==> src/rtl/rob_commit.sv <==
// In-order reorder buffer: allocates entries at the tail, captures FU writebacks by index,
// and retires completed entries from the head into the register file commit port.
module rob_commit #(
    parameter int ROB_DEPTH    = 8,
    parameter int ROB_IDX_SIZE = 3,
    parameter int GPR_SIZE     = 64,
    parameter int GPR_IDX_SIZE = 5
) (
    input  logic                    in_clk,
    input  logic                    in_rst_n,
    input  logic                    in_flush,
    input  logic                    in_alloc_valid,
    input  logic [GPR_IDX_SIZE-1:0] in_alloc_dst,
    input  logic                    in_alloc_set_nzcv,
    output logic                    out_alloc_ready,
    output logic [ROB_IDX_SIZE-1:0] out_next_rob_index,
    input  logic                    in_wb_valid,
    input  logic [ROB_IDX_SIZE-1:0] in_wb_rob_index,
    input  logic [GPR_SIZE-1:0]     in_wb_value,
    input  logic [3:0]              in_wb_nzcv,
    output logic                    out_commit,
    output logic [GPR_SIZE-1:0]     out_commit_value,
    output logic [GPR_IDX_SIZE-1:0] out_commit_reg_index,
    output logic [ROB_IDX_SIZE-1:0] out_commit_rob_index,
    output logic                    out_commit_set_nzcv,
    output logic [3:0]              out_commit_nzcv,
    output logic [ROB_IDX_SIZE:0]   out_count,
    output logic                    out_empty
);

    localparam logic [ROB_IDX_SIZE:0] FULL_COUNT = (ROB_IDX_SIZE + 1)'(ROB_DEPTH);

    logic [ROB_DEPTH-1:0]    valid;
    logic [ROB_DEPTH-1:0]    done;
    logic [ROB_DEPTH-1:0]    set_nzcv_bits;
    logic [GPR_IDX_SIZE-1:0] dst_mem   [ROB_DEPTH];
    logic [GPR_SIZE-1:0]     value_mem [ROB_DEPTH];
    logic [3:0]              nzcv_mem  [ROB_DEPTH];

    logic [ROB_IDX_SIZE-1:0] head;
    logic [ROB_IDX_SIZE-1:0] tail;
    logic [ROB_IDX_SIZE:0]   count;

    logic alloc_fire;
    logic wb_fire;
    logic retire;

    // Every decision uses registered state only, so no input reaches an output combinationally.
    assign out_alloc_ready    = (count != FULL_COUNT);
    assign out_empty          = (count == '0);
    assign out_count          = count;
    assign out_next_rob_index = tail;

    assign alloc_fire = in_alloc_valid && out_alloc_ready;
    assign wb_fire    = in_wb_valid && valid[in_wb_rob_index];
    assign retire     = valid[head] && done[head];

    always_ff @(posedge in_clk or negedge in_rst_n) begin
        if (!in_rst_n) begin
            head                 <= '0;
            tail                 <= '0;
            count                <= '0;
            valid                <= '0;
            done                 <= '0;
            out_commit           <= 1'b0;
            out_commit_value     <= '0;
            out_commit_reg_index <= '0;
            out_commit_rob_index <= '0;
            out_commit_set_nzcv  <= 1'b0;
            out_commit_nzcv      <= '0;
        end else if (in_flush) begin
            head       <= '0;
            tail       <= '0;
            count      <= '0;
            valid      <= '0;
            done       <= '0;
            out_commit <= 1'b0;
        end else begin
            out_commit <= retire;
            // The tail slot is never valid while not full, so allocate and writeback never collide.
            if (alloc_fire) begin
                valid[tail] <= 1'b1;
                done[tail]  <= 1'b0;
                tail        <= tail + ROB_IDX_SIZE'(1);
            end
            if (wb_fire) begin
                done[in_wb_rob_index] <= 1'b1;
            end
            if (retire) begin
                valid[head]          <= 1'b0;
                head                 <= head + ROB_IDX_SIZE'(1);
                out_commit_value     <= value_mem[head];
                out_commit_reg_index <= dst_mem[head];
                out_commit_rob_index <= head;
                out_commit_set_nzcv  <= set_nzcv_bits[head];
                out_commit_nzcv      <= nzcv_mem[head];
            end
            case ({alloc_fire, retire})
                2'b10:   count <= count + 1'b1;
                2'b01:   count <= count - 1'b1;
                default: count <= count;
            endcase
        end
    end

    // Payload storage needs no reset; the valid/done bits gate every use of it.
    always_ff @(posedge in_clk) begin
        if (alloc_fire) begin
            dst_mem[tail]       <= in_alloc_dst;
            set_nzcv_bits[tail] <= in_alloc_set_nzcv;
        end
        if (wb_fire) begin
            value_mem[in_wb_rob_index] <= in_wb_value;
            nzcv_mem[in_wb_rob_index]  <= in_wb_nzcv;
        end
    end

endmodule

==> config.mk <==
export PLATFORM = asap7
export DESIGN_NAME = rob_commit
export DESIGN_NICKNAME = d
export VERILOG_FILES = /design/src/rtl/rob_commit.sv
export SDC_FILE = /design/constraint.sdc
export NUM_CORES = 1
export LEC_CHECK = 0
export BUFFER_PORTS_ARGS = -buffer_cell BUFx2_ASAP7_75t_R
export CELL_PAD_IN_SITES_DETAIL_PLACEMENT = 0
export CELL_PAD_IN_SITES_GLOBAL_PLACEMENT = 1
export CORE_MARGIN = 1
export CORE_UTILIZATION = 49
export CORNER = TC
export DETAILED_ROUTE_END_ITERATION = 8
export GPL_ROUTABILITY_DRIVEN = 0
export GPL_TIMING_DRIVEN = 0
export PLACE_DENSITY_LB_ADDON = 0.1
export REMOVE_ABC_BUFFERS = 1
export SLEW_MARGIN = 20
export SYNTH_ARGS = -nofsm -noshare
export SYNTH_HDL_FRONTEND = slang
export SYNTH_SLANG_ARGS = --single-unit
==> constraint.sdc <==
# times in ps, capacitances in fF
create_clock -name in_clk -period 395 [get_ports in_clk]
set_input_delay 79 -clock in_clk [delete_from_list [all_inputs] [get_ports in_clk]]
set_output_delay 79 -clock in_clk [all_outputs]
set_load 0.5 [all_outputs]
# After elaboration in Yosys (flattened, before gate mapping)
# Memory sizes are Yosys's and may differ from the RTL's. A register that Yosys moved wholly into a read port is not among the register bits.
# Cells that the tools add are included.
word_totals:
  out_inout_bits: 87
  mem_bits_rw: 584
  ff_bits: 39
  input_bits: 82
  n_memories: 3
op_classes:
  bitwise: 7
  n_reduce_logical: 14
  addsub: 4
  n_eq_ne: 3
  order_cmp: 6
  n_mux: 34
memory_table:
  columns: ["memory", "depth", "word_bits", "read_ports", "rd_ports_with_merged_regs", "wr", "line_no", "rtl"]
  rows:
  - ["value_mem", 8, 64, 1, 1, 1, "37", "logic [GPR_SIZE-1:0] value_mem [ROB_DEPTH];"]
  - ["dst_mem", 8, 5, 1, 1, 1, "36", "logic [GPR_IDX_SIZE-1:0] dst_mem [ROB_DEPTH];"]
  - ["nzcv_mem", 8, 4, 1, 1, 1, "38", "logic [3:0] nzcv_mem [ROB_DEPTH];"]
op_table:
  columns: ["cell", "n"]
  rows:
  - ["8-bit 2-to-1 mux", 8]
  - ["8-bit bitwise AND", 2]
  - ["8-bit inverter", 2]
  - ["8-bit bitwise OR", 2]
  - ["1-bit binary-select mux with 3-bit select", 4]
  - ["3-bit by 4-bit < comparator with 1-bit output, second input constant", 3]
  - ["1-bit 2-to-1 mux", 12]
  - ["3-bit 2-to-1 mux", 4]
  - ["1-bit demux with 3-bit select", 3]
  - ["3-bit by 1-bit greater-or-equal comparator with 1-bit output, second input constant", 3]
  - ["8-bit bitwise mux", 1]
  - ["4-bit case mux with 2 select lines", 1]
  - ["3-bit by 1-bit adder with 3-bit output, second input constant", 2]
  - ["1-bit logical AND", 6]
  - ["4-bit by 1-bit adder with 4-bit output, second input constant", 1]
  - ["4-bit zero test", 1]
  - ["4-bit 2-to-1 mux", 1]
  - ["4-bit != test, second input constant", 1]
  - ["2-bit nonzero test", 2]
  - ["4-bit by 1-bit subtractor with 4-bit output, second input constant", 1]
  - ["1-bit zero test", 3]
  - ["3-bit nonzero test", 1]
  - ["2-bit by 1-bit == test with 1-bit output, second input constant", 1]
  - ["2-bit == test, second input constant", 1]
  - ["other kinds (2)", 2]

# Depth between registers and ports, before layout
logic_depth:
  depth_word: 11
  depth_mapped: 12
  mapped_depth_nobuf: 11

# Worst setup path after synthesis
# No wires, ideal clock.
synth_timing:
  path_kind: "reg2reg"
  start: "register head[1]"
  end: "register count[2], in the netlist out_count[2]"
  required_ps: 386.5
  arrival_ps: 351.2
  path_stages_with_launch: 13
  path_buffers: 1
  setup_ps: 8.5
  path_slack_ps: 35.4
  cell_sequence: "DFFASRHQNx1 -> INVx1 -> BUFx3 -> OA211x2 -> AO21x1 -> OAI21x1 -> OR3x1 -> INVx1 -> FAx1 -> INVx1 -> OA211x2 -> OA211x2 -> AO21x1"
synth_between:
  elab_chain_cells: 6
  word_cells_on_any_way: 10
  cone_classes: "eq/ne: 2; mux: 6; reduce/logical: 2"
synth_lines:
  columns: ["item", "line_no", "rtl"]
  rows:
  - ["from (decl)", "40", "logic [ROB_IDX_SIZE-1:0] head;"]
  - ["from (signal assigned)", "91", "head <= head + ROB_IDX_SIZE'(1);"]
  - ["1-bit binary-select mux with 3-bit select", "56", "assign retire = valid[head] && done[head];"]
  - ["1-bit 2-to-1 mux (implied by the code)", "56", null]
  - ["1-bit logical AND (*)", "56", null]
  - ["2-bit by 1-bit == test with 1-bit output or 2-bit == test (tied branches)", "98", "case ({alloc_fire, retire})"]
  - ["4-bit case mux with 2 select lines", "98", null]
  - ["4-bit 2-to-1 mux", "71", "end else if (in_flush) begin"]
  - ["to (signal assigned)", "99", "2'b10: count <= count + 1'b1;"]
  - ["to (signal assigned)", "100", "2'b01: count <= count - 1'b1;"]
  - ["to (signal assigned)", "101", "default: count <= count;"]
  - ["to (decl)", "42", "logic [ROB_IDX_SIZE:0] count;"]
# Every way passes the cells marked *; elsewhere a longest branch is shown, timed or not. The select of a mux whose other input is x is not followed.
# A chain may end at the register's enable or synchronous reset.

# Worst setup path after layout
# Same ends and word-level chain as after synthesis.

==> results.json <==
{
  "run_status": "complete, but fails checks",
  "failing_checks": "negative setup slack",
  "core_area_um2": 937.5,
  "grt_max_degree": 72,
  "vdd_ir_drop_max_mv": 3.751,
  "leakage_power_uw": 0.5374,
  "globalRouteTotalUtil_pct": 11.85,
  "cp_max_fo": 7,
  "ctsRootBufferMaster": "BUFx8_ASAP7_75t_R",
  "synth_compound_gate_area_share_pct": 22.01,
  "clock_path_buffers": 3,
  "ys_ff_latch": 696,
  "power.combinational.fraction_pct": 19.4,
  "initial_standard_cell_utilization_of_the_core_pct": 49.50,
  "antenna_cells": 0,
  "dpl.hpwl_um": 6768,
  "rsz0062_at_grt": "yes",
  "internal_power_uw": 4113,
  "tritoncts": "done",
  "grt_remaining_overflow": 0,
  "drv.max_cap_violation_count": 0,
  "wirelength_um": 11110,
  "hold_path.class": "input pin to flop",
  "numCtsBuffers": 40,
  "vias_per_cell": 7.654,
  "mostFrequentLayoutCells": "DFFHQNx1_ASAP7_75t_R, NOR2x1_ASAP7_75t_R, AO21x1_ASAP7_75t_R",
  "dpl_ws_ps": -297.0,
  "count_of_endpoints_failing_setup_in_the_final_report": 86,
  "skew_ps": 10.73,
  "crit_path_time_final_ps": 440.8,
  "port-buffer-count": 168,
  "detailedRoute.firstIterationViolations": 715,
  "cell_type_with_the_largest_total_area_after_synthesis": "DFFHQNx1_ASAP7_75t_R",
  "cts.reportedPaths.clkPinSlew_ps": 18,
  "detailroute.wirelength.m3_um": 5219,
  "ioPinCount": 169,
  "post_route_cells_drive_above_1_share_pct": 28.35,
  "grt_pass1_vias": 28940,
  "final_util_pct": 56.46,
  "synth-seq-area-share_pct": 45.70,
  "rows": 113,
  "number_of_remaining_drc_errors": 0,
  "final_nets": 3996,
  "synth_adder_area_share_pct": 0.04399,
  "timing.fmax_ghz": 2.268,
  "wirelength_m2_um": 4513,
  "global_route_wire_length_before_repair_um": 16230,
  "max_slew.worst_pin.slew_ps": 159.5,
  "synthXorXnorAreaFrac_pct": 0.1037,
  "synth_comb_area_leader": "simple AND/OR/NAND/NOR gates",
  "timing_max_transition_violations_final": 0,
  "clock_sinks": 696,
  "yosysTopAreaCellShare_pct": 37.20,
  "multiInputGateArea_um2": 209.0,
  "most_common_cell_after_layout_fill_and_taps_aside": "DFFHQNx1_ASAP7_75t_R",
  "synthTopCellsByArea": "DFFHQNx1_ASAP7_75t_R, NOR2x1_ASAP7_75t_R, AO21x1_ASAP7_75t_R, DFFASRHQNx1_ASAP7_75t_R, OA211x2_ASAP7_75t_R",
  "yosysWarningCount": 1,
  "power_switching_share_pct": 25.89,
  "clock_latency_ps": 99,
  "regArea_um2": 212.1,
  "kind_of_capture_point_of_the_worst_setup_path": "flop",
  "critPathRequiredTime_ps": 487,
  "cts_htree_levels": 2,
  "areaGrowthSynthToFinish_pct": 14.07,
  "critical_path_class": "flop to flop",
  "fp.dieW_um": 32.77,
  "num-fill-cells": 4799,
  "m4WireLength_um": 1079,
  "min_period_over_period_pct": 111.6,
  "maxSlewHeadroom_pct": 50.16,
  "route.vias.total": 32350,
  "post_synth_and_or_nand_nor_area_fraction_pct": 22.67,
  "power_frac_seq_pct": 52.5,
  "dr.pass1.iters": 4,
  "report.final.hold_viol_count": 0,
  "worstPathArrival_ps": 533,
  "worst_path_setup_slack_after_routing_ps": -45.84,
  "drt-wirelength-per-cell_um": 2.628,
  "post_synth_num_cell_types": 38,
  "switching_power_uw": 1437,
  "detail-route-antenna-nets": 0,
  "totalPowerFinal_uw": 5550,
  "timing.critical_path.from_type": "flop",
  "synth_area_um2": 464.0,
  "post_synth.cell_area_avg_um2": 0.1293,
  "dieArea_um2": 1074,
  "p_clk_share_pct": 28.1,
  "power_density_nw_per_um2": 10490,
  "die_h_um": 32.77,
  "number_of_standard_cells_after_synthesis": 3588
}
cell type report:
type,count,area share (%)
repair inverters,18,0.7244
well taps,283,1.559
clock inverters,9,0.1956
tie cells,104,0.8594
multi-input cells,2214,39.49
clock buffers,63,2.898
flip-flops and latches,696,40.06
inverters,407,3.600
repair buffers,432,10.61
critical path, stage by stage (launching register included):
cell                     delay, ps
DFFASRHQNx1_ASAP7_75t_R         63
BUFx6f_ASAP7_75t_R              23
BUFx12f_ASAP7_75t_R             17
BUFx12f_ASAP7_75t_R             18
CKINVDCx16_ASAP7_75t_R           8
BUFx24_ASAP7_75t_R              24
OA211x2_ASAP7_75t_R             36
OR3x1_ASAP7_75t_R               36
OAI21x1_ASAP7_75t_R             14
BUFx3_ASAP7_75t_R               23
OR3x1_ASAP7_75t_R               20
INVx2_ASAP7_75t_R               11
FAx1_ASAP7_75t_R                27
INVx1_ASAP7_75t_R               13
OA211x2_ASAP7_75t_R             39
OA211x2_ASAP7_75t_R             32
AO21x1_ASAP7_75t_R              23
logic make-up (layout without fill, tap and decap cells):
group / Yosys count / count (layout)
buffers and inverters: 677 / 929
xor gates and xnor gates: 3 / 3
DFF: 696 / 696
other: 1 / 104
adders and majority gates: 1 / 1
and+or+nand+nor: 1196 / 1196
AOI/OAI and AO/OA: 1014 / 1014
routing by layer:
| layer | vias to the layer above | share of wire (%) | GRT usage, % |
|---|---|---|---|
| M2 | 18100 | 41 | 29.75 |
| M3 | 1785 | 47 | 23.71 |
| M5 | 0 | 2.6 | 2.294 |
| M1 | 12280 | - | - |
| M4 | 182 | 9.7 | 2.102 |
| M6 | 0 | 0 | 0 |
| M7 | - | 0 | 0 |
sequential cells by signal, summed over array words and instances, names as in the netlist, 3 cells and up:
register / flops
value_mem: 512
out_commit_value: 64
dst_mem: 40
nzcv_mem: 32
done: 8
set_nzcv_bits: 8
valid: 8
out_commit_reg_index: 5
out_commit_nzcv: 4
out_count: 4
head: 3
out_commit_rob_index: 3
out_next_rob_index: 3
final timing paths:
path / startpoint / end / slack [ps] / depth (start not counted)
worst max-delay path: head[1]$_DFFE_PN0P_ / out_count[2]$_DFFE_PN0P_ / -46 / 16
worst min-delay path: in_wb_value[63] / value_mem[1][63]$_DFFE_PP_ / 12 / 2
worst max register to register: head[1]$_DFFE_PN0P_ / out_count[2]$_DFFE_PN0P_ / -46 / 16
worst min register to register: out_commit_reg_index[4]$_DFFE_PN0P_ / out_commit_reg_index[4]$_DFFE_PN0P_ / 56 / 1
max in group asynchronous: in_rst_n / out_commit_value[58]$_DFFE_PN0P_ / 281 / 4
min in group asynchronous: in_rst_n / out_commit_rob_index[0]$_DFFE_PN0P_ / 16 / 3
Yosys cell counts:
library cell,count
TIEHIx1_ASAP7_75t_R,1
AO222x2_ASAP7_75t_R,1
AND3x2_ASAP7_75t_R,1
NOR3x1_ASAP7_75t_R,1
BUFx6f_ASAP7_75t_R,28
XNOR2x2_ASAP7_75t_R,3
DFFASRHQNx1_ASAP7_75t_R,104
BUFx3_ASAP7_75t_R,52
AND2x4_ASAP7_75t_R,1
AND5x1_ASAP7_75t_R,2
AO21x2_ASAP7_75t_R,211
BUFx12f_ASAP7_75t_R,15
NAND2x1_ASAP7_75t_R,322
AOI221x1_ASAP7_75t_R,4
FAx1_ASAP7_75t_R,1
OA21x2_ASAP7_75t_R,26
AND3x1_ASAP7_75t_R,88
AOI211x1_ASAP7_75t_R,5
NAND3x1_ASAP7_75t_R,1
INVx1_ASAP7_75t_R,404
DFFHQNx1_ASAP7_75t_R,592
AO32x1_ASAP7_75t_R,1
AOI21x1_ASAP7_75t_R,2
AND4x2_ASAP7_75t_R,2
OR3x2_ASAP7_75t_R,1
OAI21x1_ASAP7_75t_R,3
BUFx4f_ASAP7_75t_R,16
INVx4_ASAP7_75t_R,1
BUFx2_ASAP7_75t_R,159
OR3x1_ASAP7_75t_R,157
INVx2_ASAP7_75t_R,2
OR5x1_ASAP7_75t_R,1
OR2x2_ASAP7_75t_R,2
AO21x1_ASAP7_75t_R,459
AND4x1_ASAP7_75t_R,14
AND2x2_ASAP7_75t_R,27
NOR2x1_ASAP7_75t_R,576
OA211x2_ASAP7_75t_R,302
through the flow:
| stage | cell area (um2) | hold slack (ps) | setup TNS (ps) | std cells |
|---|---|---|---|---|
| after global placement | 463.0 | 56.86 | -555189 | 3872 |
| after detailed placement | 494.9 | 57.43 | -36542 | 4056 |
| after CTS | 524.2 | 3.005 | -1754 | 4198 |
| final | 529.3 | 11.65 | -2571 | 4226 |
| after floorplan | 442.5 | 54.75 | -336864 | 3421 |
| after global routing | 529.3 | 3.406 | -3162 | 4226 |
power by group through the flow:
stage / Clock [uW] / Combinational [uW] / Sequential (uW)
global route: 1630 / 1140 / 2930
global placement: 0 / 1060 / 2970
floorplan: 0 / 930 / 2950
finish: 1560 / 1070 / 2920
detailed placement: 0 / 1060 / 2980
CTS: 1570 / 1070 / 2920
repair_timing:
action / CTS / global route
endpoints found under the setup margin: 217 / 203
setup buffers: 51 / 24
endpoints found under the hold margin: 32 / 0
cloned: 27 / 9
resized for setup: 147 / 31
pin swaps: 23 / 13
hold buffers: 3 / 0
No activity file was read; power rests on OpenSTA's default activity.
